## src/rtl/vga_pattern_gen.sv

```systemverilog
// Framebuffer test-pattern writer: raster-scans a latched resolution and
// emits one (x, y, color) write per valid/ready transfer.
module vga_pattern_gen #(
    parameter int H_WIDTH   = 11,
    parameter int V_WIDTH   = 11,
    parameter int COLOR_W   = 2,
    parameter int BOX_SIZE  = 100,
    parameter int STEP      = 4,
    parameter int BAR_SHIFT = 5,
    parameter int CHK_SHIFT = 4,
    parameter int BOX_COLOR = 1
) (
    input  logic               clk_i,
    input  logic               arstn_i,
    input  logic [H_WIDTH-1:0] res_x_i,
    input  logic [V_WIDTH-1:0] res_y_i,
    input  logic [1:0]         mode_i,
    input  logic               start_i,
    output logic [H_WIDTH-1:0] addr_x_o,
    output logic [V_WIDTH-1:0] addr_y_o,
    output logic [COLOR_W-1:0] color_o,
    output logic               valid_o,
    input  logic               ready_i,
    output logic               frame_done_o
);

    typedef enum logic {IDLE, SCAN} state_t;

    localparam logic [H_WIDTH:0]   BOX_X  = (H_WIDTH+1)'(BOX_SIZE);
    localparam logic [V_WIDTH:0]   BOX_Y  = (V_WIDTH+1)'(BOX_SIZE);
    localparam logic [H_WIDTH:0]   STEP_X = (H_WIDTH+1)'(STEP);
    localparam logic [V_WIDTH:0]   STEP_Y = (V_WIDTH+1)'(STEP);
    localparam logic [H_WIDTH-1:0] STEP_H = H_WIDTH'(STEP);
    localparam logic [V_WIDTH-1:0] STEP_V = V_WIDTH'(STEP);

    state_t state_q, state_d;
    logic [H_WIDTH-1:0] x_q, x_d, rx_q, rx_d, lx_q, lx_d, bx_q, bx_d;
    logic [V_WIDTH-1:0] y_q, y_d, ry_q, ry_d, ly_q, ly_d, by_q, by_d;
    logic [1:0]         md_q, md_d;
    logic               dxn_q, dxn_d, dyn_q, dyn_d;
    logic [COLOR_W-1:0] color_q, color_d;
    logic               valid_q, valid_d, done_q, done_d;

    logic               xfer, eol, eof, in_x, in_y;
    logic [H_WIDTH:0]   sx;
    logic [V_WIDTH:0]   sy;

    assign xfer = valid_q && ready_i;
    assign eol  = (x_q == rx_q - H_WIDTH'(1));
    assign eof  = eol && (y_q == ry_q - V_WIDTH'(1));
    assign sx   = {1'b0, bx_q} + STEP_X;
    assign sy   = {1'b0, by_q} + STEP_Y;

    // State and datapath registers; outputs are driven straight from these
    always_ff @(posedge clk_i or negedge arstn_i) begin
        if (!arstn_i) begin
            state_q <= IDLE;
            x_q     <= '0;
            y_q     <= '0;
            rx_q    <= '0;
            ry_q    <= '0;
            lx_q    <= '0;
            ly_q    <= '0;
            md_q    <= '0;
            bx_q    <= '0;
            by_q    <= '0;
            dxn_q   <= 1'b0;
            dyn_q   <= 1'b0;
            color_q <= '0;
            valid_q <= 1'b0;
            done_q  <= 1'b0;
        end else begin
            state_q <= state_d;
            x_q     <= x_d;
            y_q     <= y_d;
            rx_q    <= rx_d;
            ry_q    <= ry_d;
            lx_q    <= lx_d;
            ly_q    <= ly_d;
            md_q    <= md_d;
            bx_q    <= bx_d;
            by_q    <= by_d;
            dxn_q   <= dxn_d;
            dyn_q   <= dyn_d;
            color_q <= color_d;
            valid_q <= valid_d;
            done_q  <= done_d;
        end
    end

    // Next pixel, frame-start latch and per-frame box motion
    always_comb begin
        state_d = state_q;
        x_d     = x_q;
        y_d     = y_q;
        rx_d    = rx_q;
        ry_d    = ry_q;
        lx_d    = lx_q;
        ly_d    = ly_q;
        md_d    = md_q;
        bx_d    = bx_q;
        by_d    = by_q;
        dxn_d   = dxn_q;
        dyn_d   = dyn_q;
        valid_d = valid_q;
        done_d  = 1'b0;
        if (start_i || (state_q == SCAN && xfer && eof)) begin
            state_d = SCAN;
            valid_d = 1'b1;
            x_d     = '0;
            y_d     = '0;
            rx_d    = res_x_i;
            ry_d    = res_y_i;
            md_d    = mode_i;
            lx_d    = ({1'b0, res_x_i} >= BOX_X) ?
                      res_x_i - BOX_X[H_WIDTH-1:0] : '0;
            ly_d    = ({1'b0, res_y_i} >= BOX_Y) ?
                      res_y_i - BOX_Y[V_WIDTH-1:0] : '0;
            if (!start_i) begin
                done_d = 1'b1;
                unique case (1'b1)
                    (md_q == 2'd2): begin
                        if (sy > {1'b0, ly_q}) begin
                            by_d = '0;
                            bx_d = (sx > {1'b0, lx_q}) ?
                                   '0 : sx[H_WIDTH-1:0];
                        end else begin
                            by_d = sy[V_WIDTH-1:0];
                        end
                    end
                    (md_q == 2'd3): begin
                        if (!dxn_q) begin
                            if (sx > {1'b0, lx_q}) begin
                                bx_d  = lx_q;
                                dxn_d = 1'b1;
                            end else begin
                                bx_d = sx[H_WIDTH-1:0];
                            end
                        end else if ({1'b0, bx_q} < STEP_X) begin
                            bx_d  = '0;
                            dxn_d = 1'b0;
                        end else begin
                            bx_d = bx_q - STEP_H;
                        end
                        if (!dyn_q) begin
                            if (sy > {1'b0, ly_q}) begin
                                by_d  = ly_q;
                                dyn_d = 1'b1;
                            end else begin
                                by_d = sy[V_WIDTH-1:0];
                            end
                        end else if ({1'b0, by_q} < STEP_Y) begin
                            by_d  = '0;
                            dyn_d = 1'b0;
                        end else begin
                            by_d = by_q - STEP_V;
                        end
                    end
                    default: ;
                endcase
            end
        end else if (state_q == SCAN && xfer) begin
            if (eol) begin
                x_d = '0;
                y_d = y_q + V_WIDTH'(1);
            end else begin
                x_d = x_q + H_WIDTH'(1);
            end
        end
    end

    // Color of the pixel about to be presented, using the next-cycle settings
    always_comb begin
        in_x = ({1'b0, x_d} >= {1'b0, bx_d}) &&
               ({1'b0, x_d} < ({1'b0, bx_d} + BOX_X));
        in_y = ({1'b0, y_d} >= {1'b0, by_d}) &&
               ({1'b0, y_d} < ({1'b0, by_d} + BOX_Y));
        color_d = '0;
        unique case (md_d)
            2'd0:    color_d = x_d[BAR_SHIFT+COLOR_W-1:BAR_SHIFT];
            2'd1:    color_d = (x_d[CHK_SHIFT] ^ y_d[CHK_SHIFT]) ?
                               {COLOR_W{1'b1}} : '0;
            default: color_d = (in_x && in_y) ? COLOR_W'(BOX_COLOR) : '0;
        endcase
    end

    assign addr_x_o     = x_q;
    assign addr_y_o     = y_q;
    assign color_o      = color_q;
    assign valid_o      = valid_q;
    assign frame_done_o = done_q;

endmodule

```

## config.mk

```make
export PLATFORM = asap7
export DESIGN_NAME = vga_pattern_gen
export DESIGN_NICKNAME = d
export VERILOG_FILES = /design/src/rtl/vga_pattern_gen.sv
export SDC_FILE = /design/constraint.sdc
export NUM_CORES = 1
export LEC_CHECK = 0
export ABC_AREA = 0
export BUFFER_PORTS_ARGS = -buffer_cell BUFx2_ASAP7_75t_R
export CORE_MARGIN = 1.2
export CORE_UTILIZATION = 25
export CORNER = BC
export DETAILED_ROUTE_END_ITERATION = 8
export HOLD_SLACK_MARGIN = 15.0
export MAX_ROUTING_LAYER = M5
export PLACE_DENSITY_LB_ADDON = 0.3
export RECOVER_POWER = 100
export SLEW_MARGIN = 40
export SYNTH_ARGS = -nofsm -noshare
export SYNTH_HDL_FRONTEND = slang
export SYNTH_SLANG_ARGS = --single-unit
export TNS_END_PERCENT = 50
```

## constraint.sdc

```tcl
# times in ps, capacitances in fF
create_clock -name clk_i -period 670 [get_ports clk_i]
set_input_delay 134 -clock clk_i [delete_from_list [all_inputs] [get_ports clk_i]]
set_output_delay 134 -clock clk_i [all_outputs]
set_load 3 [all_outputs]
```

## asap7_excerpts/config.mk

```make
# Excerpt of asap7/config.mk
# The design's config.mk overrides what is set with ?=.
export DONT_USE_CELLS          = *x1p*_ASAP7* *xp*_ASAP7*
export DONT_USE_CELLS          += SDF* ICG*
export IO_PLACER_H             ?= M4
export IO_PLACER_V             ?= M5
export PLACE_DENSITY ?= 0.60
export MIN_ROUTING_LAYER       ?= M2
export MIN_CLK_ROUTING_LAYER   ?= M4
export MAX_ROUTING_LAYER       ?= M7
```

## asap7_excerpts/tech.lef

```lef
# Excerpt of asap7/lef/asap7_tech_1x_201209.lef
LAYER M1
  TYPE ROUTING ;
  DIRECTION VERTICAL ;
  PITCH 0.036 ;
  WIDTH 0.018 ;
END M1
LAYER M2
  TYPE ROUTING ;
  DIRECTION HORIZONTAL ;
  WIDTH 0.018 ;
  PITCH 0.045 0.036 ;
END M2
LAYER M3
  TYPE ROUTING ;
  DIRECTION VERTICAL ;
  PITCH 0.036 ;
  WIDTH 0.018 ;
END M3
LAYER M4
  TYPE ROUTING ;
  DIRECTION HORIZONTAL ;
  PITCH 0.048 ;
  WIDTH 0.024 ;
END M4
LAYER M5
  TYPE ROUTING ;
  DIRECTION VERTICAL ;
  PITCH 0.048 ;
  WIDTH 0.024 ;
END M5
LAYER M6
  TYPE ROUTING ;
  DIRECTION HORIZONTAL ;
  PITCH 0.064 ;
  WIDTH 0.032 ;
END M6
LAYER M7
  TYPE ROUTING ;
  DIRECTION VERTICAL ;
  PITCH 0.064 ;
  WIDTH 0.032 ;
  TYPE ROUTING ;
  DIRECTION VERTICAL ;
END M7
# Excerpt of asap7/lef/asap7sc7p5t_28_R_1x_220121a.lef
SITE asap7sc7p5t
  CLASS CORE ;
  SIZE 0.054 BY 0.270 ;
END asap7sc7p5t
```

## asap7_excerpts/setRC.tcl

```tcl
# Excerpt of asap7/setRC.tcl
# Resistance in kohm and capacitance in fF, per um of wire. Final timing uses extracted values instead.
set_layer_rc -layer M2 -resistance 4.62311E-02 -capacitance 1.84542E-01
set_layer_rc -layer M3 -resistance 3.63251E-02 -capacitance 1.53955E-01
set_layer_rc -layer M4 -resistance 2.03083E-02 -capacitance 1.89434E-01
set_layer_rc -layer M5 -resistance 1.93005E-02 -capacitance 1.71593E-01
set_layer_rc -layer M6 -resistance 1.18619E-02 -capacitance 1.76146E-01
set_layer_rc -layer M7 -resistance 1.25311E-02 -capacitance 1.47030E-01
set_wire_rc -signal -resistance 3.23151E-02 -capacitance 1.73323E-01
set_wire_rc -clock -resistance 5.13971E-02 -capacitance 1.44549E-01
```

## asap7_excerpts/cells.lib

```liberty
/* Excerpt of the cell library that the flow read, with its values unchanged. Cells: for some kinds
   of gate, the type with the most instances after synthesis of the first run. Some cells of the
   worst setup path after layout of the first run are included. Some of that path's arcs have their
   delay table, in full. All files have the units and conditions of the first. Everything else is
   left out. */
/* asap7/lib/NLDM/asap7sc7p5t_AO_RVT_FF_nldm_211120.lib.gz */
library (asap7sc7p5t_AO_RVT_FF_nldm_211120) {
  delay_model : table_lookup;
  capacitive_load_unit (1,ff);
  leakage_power_unit : "1pW";
  time_unit : "1ps";
  voltage_unit : "1V";
  nom_temperature : 0;
  nom_voltage : 0.77;
  operating_conditions (PVT_0P77V_0C) {
    process : 1;
    temperature : 0;
    voltage : 0.77;
  }
  cell (AO21x1_ASAP7_75t_R) {
    area : 0.08748;
    leakage_power () {
      value : 82.0151;
    }
    pin (Y) {
      direction : output;
      function : "(A1 * A2) + (B)";
      max_capacitance : 46.08;
    }
    pin (A1) {
      direction : input;
      capacitance : 0.620008;
    }
    pin (A2) {
      direction : input;
      capacitance : 0.634173;
    }
    pin (B) {
      direction : input;
      capacitance : 0.634463;
    }
  }
}
/* asap7/lib/NLDM/asap7sc7p5t_INVBUF_RVT_FF_nldm_220122.lib.gz */
library (asap7sc7p5t_INVBUF_RVT_FF_nldm_211120) {
  cell (INVx1_ASAP7_75t_R) {
    area : 0.04374;
    leakage_power () {
      value : 32.6162;
    }
    pin (Y) {
      direction : output;
      function : "!A";
      max_capacitance : 46.08;
    }
    pin (A) {
      direction : input;
      capacitance : 0.683716;
    }
  }
}
/* asap7/lib/NLDM/asap7sc7p5t_OA_RVT_FF_nldm_211120.lib.gz */
library (asap7sc7p5t_OA_RVT_FF_nldm_211120) {
  lu_table_template (delay_template_7x7_x1) {
    variable_1 : input_net_transition;
    variable_2 : total_output_net_capacitance;
  }
  cell (OA211x2_ASAP7_75t_R) {
    area : 0.11664;
    pin (Y) {
      direction : output;
      function : "(A1 * B * C) + (A2 * B * C)";
      max_capacitance : 92.16;
      timing () {
        related_pin : "A1";
        timing_sense : positive_unate;
        timing_type : combinational;
        cell_fall (delay_template_7x7_x1) {
          index_1 ("5, 10, 20, 40, 80, 160, 320");
          index_2 ("1.44, 2.88, 5.76, 11.52, 23.04, 46.08, 92.16");
          values ( \
            "22.3442, 25.1284, 29.6738, 37.3822, 51.3795, 78.402, 132.084", \
            "23.382, 26.1797, 30.7215, 38.4405, 52.4282, 79.4527, 133.122", \
            "25.5373, 28.3181, 32.8476, 40.5566, 54.5544, 81.5686, 135.231", \
            "29.6306, 32.4652, 37.0322, 44.7566, 58.7274, 85.7134, 139.375", \
            "35.9326, 38.8888, 43.6299, 51.5342, 65.6721, 92.6947, 146.304", \
            "45.5305, 48.688, 53.6975, 61.8847, 76.2066, 103.418, 157.27", \
            "60.4809, 63.9684, 69.401, 77.8479, 92.7163, 119.754, 173.453" \
          );
        }
      }
    }
    pin (A1) {
      direction : input;
      capacitance : 0.541166;
    }
    pin (A2) {
      direction : input;
      capacitance : 0.570419;
    }
    pin (B) {
      direction : input;
      capacitance : 0.437017;
    }
    pin (C) {
      direction : input;
      capacitance : 0.447261;
    }
  }
}
/* asap7/lib/NLDM/asap7sc7p5t_SIMPLE_RVT_FF_nldm_211120.lib.gz */
library (asap7sc7p5t_SIMPLE_RVT_FF_nldm_250407) {
  lu_table_template (delay_template_7x7) {
    variable_1 : input_net_transition;
    variable_2 : total_output_net_capacitance;
  }
  cell (OR4x1_ASAP7_75t_R) {
    area : 0.10206;
    pin (Y) {
      direction : output;
      function : "(A) + (B) + (C) + (D)";
      max_capacitance : 46.08;
      timing () {
        related_pin : "D";
        timing_sense : positive_unate;
        timing_type : combinational;
        cell_fall (delay_template_7x7) {
          index_1 ("5, 10, 20, 40, 80, 160, 320");
          index_2 ("0.72, 1.44, 2.88, 5.76, 11.52, 23.04, 46.08");
          values ( \
            "25.4774, 28.3551, 33.0621, 40.9857, 55.1036, 82.0395, 135.341", \
            "26.2724, 29.148, 33.85, 41.7729, 55.8902, 82.8226, 136.125", \
            "27.7786, 30.6621, 35.3639, 43.2724, 57.4055, 84.3501, 137.654", \
            "30.1552, 33.0999, 37.8695, 45.8455, 59.9948, 86.9274, 140.229", \
            "33.5614, 36.5843, 41.473, 49.6212, 63.9987, 91.0379, 144.367", \
            "39.403, 42.5948, 47.7187, 56.1561, 70.6351, 97.8213, 151.307", \
            "50.4451, 53.9127, 59.4377, 68.282, 83.3181, 110.779, 164.325" \
          );
        }
      }
    }
    pin (A) {
      direction : input;
      capacitance : 0.65693;
    }
    pin (B) {
      direction : input;
      capacitance : 0.613645;
    }
    pin (C) {
      direction : input;
      capacitance : 0.612334;
    }
    pin (D) {
      direction : input;
      capacitance : 0.630443;
    }
  }
}
/* asap7/lib/NLDM/asap7sc7p5t_SEQ_RVT_FF_nldm_220123.lib */
library (asap7sc7p5t_SEQ_RVT_FF_nldm_220123) {
  lu_table_template (delay_template_7x7) {
    variable_1 : input_net_transition;
    variable_2 : total_output_net_capacitance;
  }
  cell (DFFASRHQNx1_ASAP7_75t_R) {
    area : 0.37908;
    leakage_power () {
      value : 190.671;
    }
    pin (QN) {
      direction : output;
      function : "IQN";
      max_capacitance : 46.08;
      timing () {
        related_pin : "CLK";
        timing_sense : non_unate;
        timing_type : rising_edge;
        cell_fall (delay_template_7x7) {
          index_1 ("5, 10, 20, 40, 80, 160, 320");
          index_2 ("0.72, 1.44, 2.88, 5.76, 11.52, 23.04, 46.08");
          values ( \
            "36.5224, 40.4407, 46.7566, 56.3899, 71.9257, 99.6584, 153.253", \
            "38.0546, 41.9779, 48.2945, 57.9249, 73.4601, 101.169, 154.744", \
            "40.8568, 44.7739, 51.0991, 60.73, 76.2625, 103.966, 157.508", \
            "45.0069, 48.9207, 55.2367, 64.8754, 80.4174, 108.155, 161.747", \
            "50.5199, 54.4289, 60.7485, 70.3828, 85.9414, 113.695, 167.257", \
            "57.7569, 61.6462, 67.9493, 77.5765, 93.1119, 120.851, 174.49", \
            "66.8251, 70.6945, 76.9778, 86.5942, 102.135, 129.85, 183.41" \
          );
        }
      }
    }
    pin (CLK) {
      direction : input;
      capacitance : 0.503152;
    }
    pin (D) {
      direction : input;
      capacitance : 0.623429;
    }
    pin (RESETN) {
      direction : input;
      capacitance : 0.802909;
    }
    pin (SETN) {
      direction : input;
      capacitance : 1.16446;
    }
    ff (IQN,IQNN) {
      clear : "!SETN";
      clocked_on : "CLK";
      next_state : "!D";
      preset : "!RESETN";
    }
  }
}
```

; ---- Use of the excerpt's cells after synthesis of the first run
[synth_cells_by_type]
columns = cell_type, n, area_um2
row1 = INVx1, 115, 5.030
row2 = AO21x1, 105, 9.185
row3 = DFFASRHQNx1, 96, 36.392
row4 = OA211x2, 28, 3.266
row5 = OR4x1, 14, 1.429
row6 = types not in the excerpt (39), 706, 79.971
row7 = all cells, 1064, 135.273

; ---- Slew, load and delay along the final worst setup path of the first run
; Extracted parasitics: loads include the wires, and delays are computed at the effective capacitance, not at the whole load.
[layout_launch]
path_kind = register to register
launch_clock_arrival_ps = 44.2
[layout_path_arcs]
columns = cell_type, arc, edges, input_wire_delay_ps, input_slew_ps, load_fF, cell_delay_ps
row1 = DFFASRHQNx1, CLK->QN, rise->fall, 0.0, 15.6, 13.11, 77.3
row2 = OR5x1, E->Y, fall->fall, 3.3, 79.9, 6.29, 57.4
row3 = OR3x1, C->Y, fall->fall, 0.8, 41.3, 4.20, 35.2
row4 = AOI211x1, A1->Y, fall->rise, 0.5, 27.8, 3.56, 24.4
row5 = OA211x2, B->Y, rise->rise, 0.1, 38.8, 0.70, 24.8
row6 = AND4x1, D->Y, rise->rise, 0.0, 8.4, 6.47, 39.4
row7 = AOI211x1, A2->Y, rise->fall, 1.2, 45.4, 1.70, 26.5
row8 = AO221x1, A2->Y, fall->fall, 0.1, 31.5, 8.13, 44.2
row9 = AO32x1, B1->Y, fall->fall, 2.9, 48.5, 0.62, 31.7
row10 = AO221x1, C->Y, fall->fall, 0.0, 9.3, 4.31, 32.1
row11 = OA211x2, C->Y, fall->fall, 0.7, 28.0, 8.07, 44.8
row12 = OA211x2, A1->Y, fall->fall, 1.3, 29.3, 3.73, 31.5
row13 = XNOR2x1, B->Y, fall->fall, 0.2, 17.4, 0.71, 16.7
row14 = OA21x2, A2->Y, fall->fall, 0.1, 13.0, 1.33, 19.0
row15 = OR3x1, B->Y, fall->fall, 0.1, 8.2, 0.69, 19.8
row16 = OR4x1, D->Y, fall->fall, 0.1, 8.3, 0.85, 26.5
row17 = AND3x2, A->Y, fall->fall, 0.1, 10.7, 0.68, 12.8
[layout_path_end]
arrival_time_ps = 619.7
required_ps = 712.5
slack_ps = 92.9

==> impl_metrics.yaml, run 1 <==
outcome:
  status: "finished, final reports clean"
clock_tree:
  cts_buffers: 9
  post-cts-setup-buffers: 0
  cts_tree: "done"
  clkSlewWorstSetupHoldPaths_ps: 16
  cts_resized: 0
  ctsHoldBuffers: 0
  cts.sinks: 96
  root_buffer: "BUFx8"
  clk_latency_ps: 46
  htree_levels: 3
  cts_buffer_depth: 2
grt:
  overflow: 0
  grt_pass1_wl_um: 5270
  grt_util_all_layers_pct: 8.20
  grt_max_degree: 59
  grt_pass1_vias: 9008
layout:
  area_growth_pct: 8.16
  layout-drive-gt1-share_pct: 28.5
  fin_util_pct: 27.5
  final_cell_area_um2: 146
  fill_cells: 2429
  nNetsFinal: 1194
  antenna_cells_inserted: 0
detailed_routing:
  drtPass1Iterations: 4
  ant_nets: 0
  drt-vias-per-instance: 7.86
  drt-initial-drc-count: 292
  drt-total-wl_um: 3550
  drc: 0
  wire_per_inst_um: 2.65
  vias: 10543
setup_path:
  crit_fanout: 13
  cpMostUsedCell: "OA211x2"
  critPathCaptureType: "flip-flop"
  required_ps: 713
  critPathArrivalTime_ps: 620
  crit_chain: "OR5x1 > OR3x1 > AOI211x1 > OA211x2 > AND4x1 > AOI211x1 > AO221x1 > AO32x1 > AO221x1 > OA211x2 > OA211x2 > XNOR2x1 > OA21x2 > OR3x1 > OR4x1 > AND3x2"
  critical_path_class: "reg -> reg"
  cp-start-kind: "flip-flop"
  slowest_stage: "DFFASRHQNx1"
  slowest_delay_ps: 77
  ff2ff_setup_slack_ps: 93
sta:
  fin_crit_sh_pct: 86.1
  final.setup.worst_slack_ps: 92.9
  fin_setup_tns_ps: 0
  setup_violations: 0
  worstMarginPinSlew_ps: 231
  drv_slew: 0
  fmax_mhz: 1730
  hold_viol: 0
  fin_crit_ps: 577
  rsz0062_at_grt: "no"
  skew_ps: 3.52
  slew_headroom_pct: 27.8
synth:
  synth_compound_area_share_pct: 28.1
  synthAdderAreaFrac_pct: 1.26
  netlist_instances: 1064
  synth_comb_area_leader: "compound AO/OA/AOI/OAI gates"
  synthFlopType: "DFFASRHQNx1"
  synth_xor_area_share_pct: 10.4
  synth_area_um2: 135
  synth_seq_cells: 96
  yosysTopAreaCellShare_pct: 26.9
  synthSimpleGateAreaFrac_pct: 26.0
  synth_area_leader_cell: "DFFASRHQNx1"
  ys_top_cells_by_area: "DFFASRHQNx1 (27%), XNOR2x2 (8.2%), AO21x1 (6.8%)"
  synth_seq_area_share_pct: 26.9
  yosys.cell_count.top_type: "INVx1"
  yosys_warnings: 1
  synth_cell_types: 44
  synth_area_per_cell_um2: 0.127
  async_flop_share_pct: 100
  ys_top_cells_by_count: "INVx1 (115), AO21x1 (105), DFFASRHQNx1 (96)"
power:
  power_density_mw_per_mm2: 3330
  power.leakage_uw: 0.0868
  vdd_drop_max_v: 0.00123
placement:
  gp_congestion: 0.653
  port_buffers: 53
  detailed_place_hpwl_um: 2810
  dpl_cell_area_um2: 144
  pre_cts_ws_ps: 109
floorplanning:
  die_area_um2: 658
  core_um2: 532
  die_h_um: 25.7
  initial_utilization_pct: 25.4
  num_io_pins: 54
  rows: 85
  die_width_um: 25.7
run:
  drv_cap: 0
worst_hold_path:
  hold_class: "reg -> reg"
power by group:
part	switching, uW	total [uW]	internal [uW]
registers	16.9	182	165
clock network	89.4	178	89.0
logic	68.7	126	57.5
final cells by class:
cell class              count  area [um2]  area share (%)
clock buffers              12        2.16            1.47
repair buffers             58        4.26            2.91
multi-input cells         789        88.9            60.7
flip-flops and latches     96        36.4            24.9
inverters                 116        5.07            3.47
well taps                 170        4.96            3.39
clock inverters             4       0.408           0.279
tie cells                  96        4.20            2.87
critical path: cells and delay by family, from the launching register on:
| family | cells | cell delay [ps] |
|---|---|---|
| and+or+nand+nor | 6 | 191 |
| xor gates and xnor gates | 1 | 17 |
| DFF | 1 | 77 |
| AOI/OAI and AO/OA | 9 | 279 |
cells in the final DEF (no fill, tap or decap), types with 11 or more instances in the layout:
cell         netlist  layout
OA21x2            38      38
AO21x1           105     105
NOR2x1            62      62
NAND2x1           51      51
OR4x1             14      14
XOR2x2            18      18
AOI211x1          11      11
OA211x2           28      28
AO221x1           15      15
BUFx8              0      11
INVx1            115     116
AO22x1            11      11
AND2x2            38      38
AOI21x1           19      19
AND4x1            24      25
MAJx2             13      13
AND5x1            11      11
AND3x1            64      64
BUFx2             55      56
XNOR2x2           69      69
OR2x2             31      31
DFFASRHQNx1       96      96
OR3x1             47      48
AO32x1            18      18
OAI21x1           28      28
NAND3x1           17      17
TIEHIx1            1      96
stage by stage:
stage               hold slack [ps]  total power [uW]  instances
finish                         51.8               487       1341
global route                   53.8               502       1341
CTS                            51.9               489       1341
detailed placement             51.7               312       1325
global placement               51.4               311       1325
floorplan                      47.0               288       1159
registers in the layout, summed over array words and instances, names as in the netlist:
register and count:
md_q 2, ly_q 11, ry_q 11, valid_o 1, addr_x_o 11, lx_q 11, bx_q 11, frame_done_o 1
dyn_q 1, addr_y_o 11, by_q 11, color_o 2, rx_q 11, dxn_q 1
cell families after synthesis:
family / count (synthesis)
AO/OA/AOI/OAI: 317
XOR/XNOR: 88
adder cells (fa/ha/maj): 13
buffers and inverters: 178
flip-flops: 96
other: 1
AND/OR/NAND/NOR: 371
routing by layer:
layer,up-vias,track usage (%),routed length [um]
M1,3881,-,-
M2,6073,15.7,1510
M3,529,12.2,1690
M4,60,1.64,289
M5,0,1.12,57
M6,0,-,0
M7,-,-,0
worst paths after layout:
check	startpoint	end	cells after the start
hold reg to reg	rx_q[1]	rx_q[1]	1
setup / recovery	by_q[2]	color_o[0]	16
setup reg to reg	by_q[2]	color_o[0]	16
hold / removal	rx_q[1]	rx_q[1]	1
max in group asynchronous	arstn_i	lx_q[4]	2
min in group asynchronous	arstn_i	ry_q[2]	1
No activity file was read; power rests on OpenSTA's default activity.
==> inputs of run 2 (changes only) <==
Clock period 670 ps to 490 ps, I/O delays scaled along.
==> run 2 against run 1 <==
- worst hold slack improved by 1.2 ps
- total power rose by 34%
- cell count rose by 5.1%
- sequential power rose by 35%
- clock skew rose by 0.16 ps
- global-route usage rose by 0.35 points
- die area did not move
- via count rose by 3.0%
- worst setup slack got worse by 89 ps
- largest cell class unchanged
- largest power group unchanged
==> impl_metrics.yaml, run 2 (same netlist as run 1, synthesis figures left out) <==
outcome:
  status: "finished, final reports clean"
detailed_routing:
  wire_per_inst_um: 2.61
  wl_m4_um: 233
  ant_nets: 0
  drtPass1Iterations: 6
  drc: 0
  drt-initial-drc-count: 224
  vias: 10864
  drt-total-wl_um: 3680
  route.m3.wl_um: 1780
  wl_m2_um: 1600
  drt-vias-per-instance: 7.70
sta:
  hold_slack_ps: 53.0
  skew_ps: 3.68
  fin_crit_ps: 486
  fin_crit_sh_pct: 99.2
  fmax_mhz: 2060
  worstMarginPinSlew_ps: 218
  slew_headroom_pct: 31.9
  hold_viol: 0
  drv_slew: 0
  final.setup.worst_slack_ps: 3.84
  setup_violations: 0
floorplanning:
  rows: 85
  die_area_um2: 658
  initial_utilization_pct: 25.4
  num_io_pins: 54
  core_um2: 532
  die_h_um: 25.7
  die_width_um: 25.7
setup_path:
  critical_path_class: "reg -> reg"
  path_depth: 15
  cp-start-kind: "flip-flop"
  critPathCaptureType: "flip-flop"
  crit_fanout: 69
  path_buf_inv: 2
  critPathArrivalTime_ps: 527
  rr_startpoint: "rx_q[2]"
  cpMostUsedCell: "AO21x1"
  worst-r2r-cell-count: 15
  crit_chain: "AND5x1 > NAND3x1 > XNOR2x2 > AO221x1 > NOR3x1 > BUFx3 > AO21x1 > BUFx6f > NOR2x1 > AO21x1 > OR2x2 > AND2x2 > OR3x1 > OR4x1 > AND3x2"
  cp-startpoint: "rx_q[2]"
  slowest_delay_ps: 55
  slowest_stage: "DFFASRHQNx1"
  required_ps: 531
  cpLargestDelayFamily: "simple AND/OR/NAND/NOR gates"
layout:
  fin_util_pct: 28.7
  layout_commonest_cell: "INVx1"
  layout-drive-gt1-share_pct: 33.1
  fill_cells: 2463
  multiInputGateArea_um2: 89.1
  antenna_cells_inserted: 0
  area_growth_pct: 12.7
  nNetsFinal: 1264
  final-seq-area_um2: 36.4
  final_cell_mix: "INVx1 (114), AO21x1 (104), DFFASRHQNx1 (96), TIEHIx1 (96), XNOR2x2 (69)"
grt:
  grt_max_degree: 70
  overflow: 0
  grt_util_all_layers_pct: 8.55
  grt_pass1_wl_um: 5440
  grt_pass1_vias: 9319
power:
  p_sw_uw: 231
  p_int_uw: 421
  seq_power_share_pct: 37.8
  power_density_mw_per_mm2: 4270
  p_sw_share_pct: 35.4
  pwr-share-comb_pct: 28.5
  vdd_drop_max_v: 0.00180
  power.leakage_uw: 0.0945
  p_clk_share_pct: 33.7
clock_tree:
  clk_latency_ps: 46
  ctsHoldBuffers: 0
  clkSlewWorstSetupHoldPaths_ps: 16
  cts_buffers: 9
  cts_tree: "done"
  root_buffer: "BUFx8"
  cts.sinks: 96
  cts_buffer_depth: 2
  htree_levels: 3
placement:
  pre_cts_ws_ps: 9.73
  gp_congestion: 0.668
  port_buffers: 53
  detailed_place_hpwl_um: 2970
worst_hold_path:
  hold_path_depth: 1
  min_from: "bx_q[0]"
  hold_class: "reg -> reg"
run:
  drv_cap: 0
-- run 2: cell count changes in the layout (fill, tap and decap cells not counted), sizes merged --
cell | before | now
BUF | 70 | 141
INV | 120 | 118
-- run 2: final cells by class --
type	count	share of cell area, %
tap	170	3.25
timing repair buffer	128	6.87
clock inverter	2	0.115
inverter	116	3.35
clock buffer	13	1.36
tie	96	2.75
sequential	96	23.9
multi-input combinational	789	58.4
-- run 2: worst reg2reg max path, stage delays in order, from the launching register on --
cell and delay (ps):
DFFASRHQNx1 55, AND5x1 36, NAND3x1 23, XNOR2x2 28
AO221x1 33, NOR3x1 24, BUFx3 23, AO21x1 36
BUFx6f 29, NOR2x1 70, AO21x1 27, OR2x2 22
AND2x2 15, OR3x1 20, OR4x1 26, AND3x2 13
-- run 2: repair_timing --
item	CTS	global route
hold endpoints to repair	0	0
setup buffers	0	9
gates resized for setup	0	5
endpoints found under the setup margin	0	1
-- run 2: stage by stage --
| step | setup TNS, ps | area, um2 | total power (uW) | cells |
|---|---|---|---|---|
| finish | 0 | 152 | 652 | 1410 |
| global route | -0.228 | 152 | 674 | 1410 |
| CTS | 0 | 151 | 654 | 1399 |
| detailed placement | 0 | 149 | 434 | 1384 |
| global placement | 0 | 149 | 434 | 1384 |
| floorplan | -0.0681 | 139 | 393 | 1159 |
-- run 2: power groups by stage --
stage | combinational [uW] | sequential, uW | clock, uW
after global placement | 182 | 252 | 0
after floorplan | 147 | 247 | 0
after detailed placement | 183 | 252 | 0
final | 186 | 246 | 220
after CTS | 183 | 247 | 224
after global routing | 194 | 248 | 232
-- run 2: path summary, 6_finish.rpt --
path	endpoint	slack, ps
min in group asynchronous	ry_q[2]	60
max	color_o[0]	4
max in group asynchronous	bx_q[7]	259
min reg2reg	bx_q[0]	53
min	bx_q[0]	53
max reg2reg	color_o[0]	4
-- run 2: layer usage --
layer  track usage [%]  share of wire [%]
M2                16.4                 44
M3                12.9                 48
M4                1.52                6.3
M5                1.11                1.7
M6                   -                  0
M7                   -                  0
==> inputs of run 3 (changes only) <==
Settings changed: PLACE_DENSITY_LB_ADDON 0.3 to default.
==> run 3 against run 2 <==
- critical path depth increased by 3
- flip-flop and latch count unchanged
- largest power group unchanged
- wire length decreased by 4.1%
- first-iteration DRC count rose by 40%
- sequential power about the same
- combinational power hardly changed
- via count fell by 0.27%
==> impl_metrics.yaml, run 3 (same netlist as run 1, synthesis figures left out) <==
outcome:
  status: "finished, final reports clean"
sta:
  hold_slack_ps: 53.1
  worstMarginPinSlew_ps: 117
  fin_crit_sh_pct: 98.6
  skew_ps: 3.57
  fin_crit_ps: 483
  hold_viol: 0
  fmax_mhz: 2070
  setup_violations: 0
  slew_headroom_pct: 63.3
  drv_slew: 0
power:
  power.leakage_uw: 0.0946
  vdd_drop_max_v: 0.00153
  power_density_mw_per_mm2: 4210
  power_uw: 641
floorplanning:
  initial_utilization_pct: 25.4
  die_width_um: 25.7
  die_h_um: 25.7
  rows: 85
  core_um2: 532
  die_area_um2: 658
  num_io_pins: 54
layout:
  layout-drive-gt1-share_pct: 33.3
  antenna_cells_inserted: 0
  nNetsFinal: 1263
  layout_commonest_cell: "INVx1"
  final_cell_mix: "INVx1 (114), AO21x1 (104), DFFASRHQNx1 (96), TIEHIx1 (96), XNOR2x2 (69)"
  final_cell_area_um2: 152
  area_growth_pct: 12.7
setup_path:
  critPathArrivalTime_ps: 514
  cp-start-kind: "flip-flop"
  critical_path_class: "reg -> reg"
  required_ps: 521
  critPathCaptureType: "flip-flop"
  crit_fanout: 7
detailed_routing:
  route.m3.wl_um: 1770
  vias: 10835
  drc: 0
  ant_nets: 0
  drtPass1Iterations: 4
  drt-total-wl_um: 3530
  drt-initial-drc-count: 313
  wire_per_inst_um: 2.51
  wl_m2_um: 1440
  wl_m4_um: 268
  drt-vias-per-instance: 7.68
worst_hold_path:
  hold_class: "reg -> reg"
clock_tree:
  ctsHoldBuffers: 0
  cts_tree: "done"
  cts.sinks: 96
  cts_buffer_depth: 2
  cts_buffers: 9
  root_buffer: "BUFx8"
  clkSlewWorstSetupHoldPaths_ps: 17
  htree_levels: 3
  clk_latency_ps: 44
placement:
  detailed_place_hpwl_um: 2850
  gp_congestion: 0.659
  port_buffers: 53
  dpl_cell_area_um2: 150
grt:
  grt_util_all_layers_pct: 8.09
  grt_pass1_vias: 9347
  grt_max_degree: 48
  overflow: 0
  grt_pass1_wl_um: 5240
run:
  drv_cap: 0
## run 3: cell types whose count changed in the layout (fill, tap and decap cells not counted)
| cell | previous run | this run |
|---|---|---|
| OR5x2 | 0 | 1 |
| BUFx3 | 64 | 59 |
| BUFx8 | 11 | 9 |
| INVx4 | 2 | 1 |
| OR5x1 | 4 | 3 |
| INVx5 | 0 | 4 |
| OR4x2 | 0 | 1 |
| INVx3 | 0 | 2 |
| OR4x1 | 14 | 13 |
| BUFx4f | 0 | 2 |
## run 3: per-stage QoR
stage                     worst slack [ps]  TNS [ps]  util, %  instances
after floorplan                    -0.0681   -0.0681        -       1159
final                                 6.85         0     28.7       1410
after global routing               -0.0438   -0.0438     28.7       1410
after CTS                             2.40         0     28.5       1399
after global placement                8.53         0     28.0       1381
after detailed placement              5.20         0     28.1       1383
## run 3: timing repair
action | 4_1_cts | 5_1_grt
endpoints found under the setup margin | 0 | 1
setup buffers | 0 | 11
gates resized for setup | 0 | 9
## run 3: worst paths after layout
check	depth (start not counted)	endpoint	from	slack (ps)
setup / recovery	18	color_o[0]	by_q[5]	7
hold / removal	1	bx_q[0]	bx_q[0]	53
setup reg to reg	18	color_o[0]	by_q[5]	7
hold reg to reg	1	bx_q[0]	bx_q[0]	53
max in group asynchronous	3	ry_q[7]	arstn_i	320
min in group asynchronous	1	by_q[9]	arstn_i	55
## run 3: routing by layer
layer	part of all wire (%)	up-vias	global-route usage (%)
M1	-	4019	-
M2	41	6172	15.0
M3	50	598	12.8
M4	7.6	46	1.05
M5	1.6	0	1.22
M6	0	0	-
M7	0	-	-
## run 3: report_power, final
part           switching (uW)  total [uW]  internal [uW]
combinational             101         186           85.7
sequential               19.6         245            225
clock                     117         210           93.1
total                     237         641            404
## run 3: area by class of cell
cell class                      count  area, um2
Clock buffer                        9       1.57
Clock inverter                      7      0.642
Fill cell                        2378        379
Inverter                          116       5.10
Multi-Input combinational cell    789       89.1
Sequential cell                    96       36.4
Tap cell                          170       4.96
Tie cell                           96       4.20
Timing Repair Buffer              127       10.4
## run 3: critical path, stage by stage (launching register included)
cell	delay, ps
DFFASRHQNx1	55
OR5x1	37
OR3x2	31
XNOR2x2	24
OA211x2	19
AND4x2	33
BUFx3	17
NAND2x1	13
BUFx3	23
AND2x2	22
AO32x1	27
AOI21x1	18
OA211x2	32
OA31x2	28
XNOR2x2	23
NOR3x1	13
OAI21x1	7
AO32x1	19
AND3x2	20
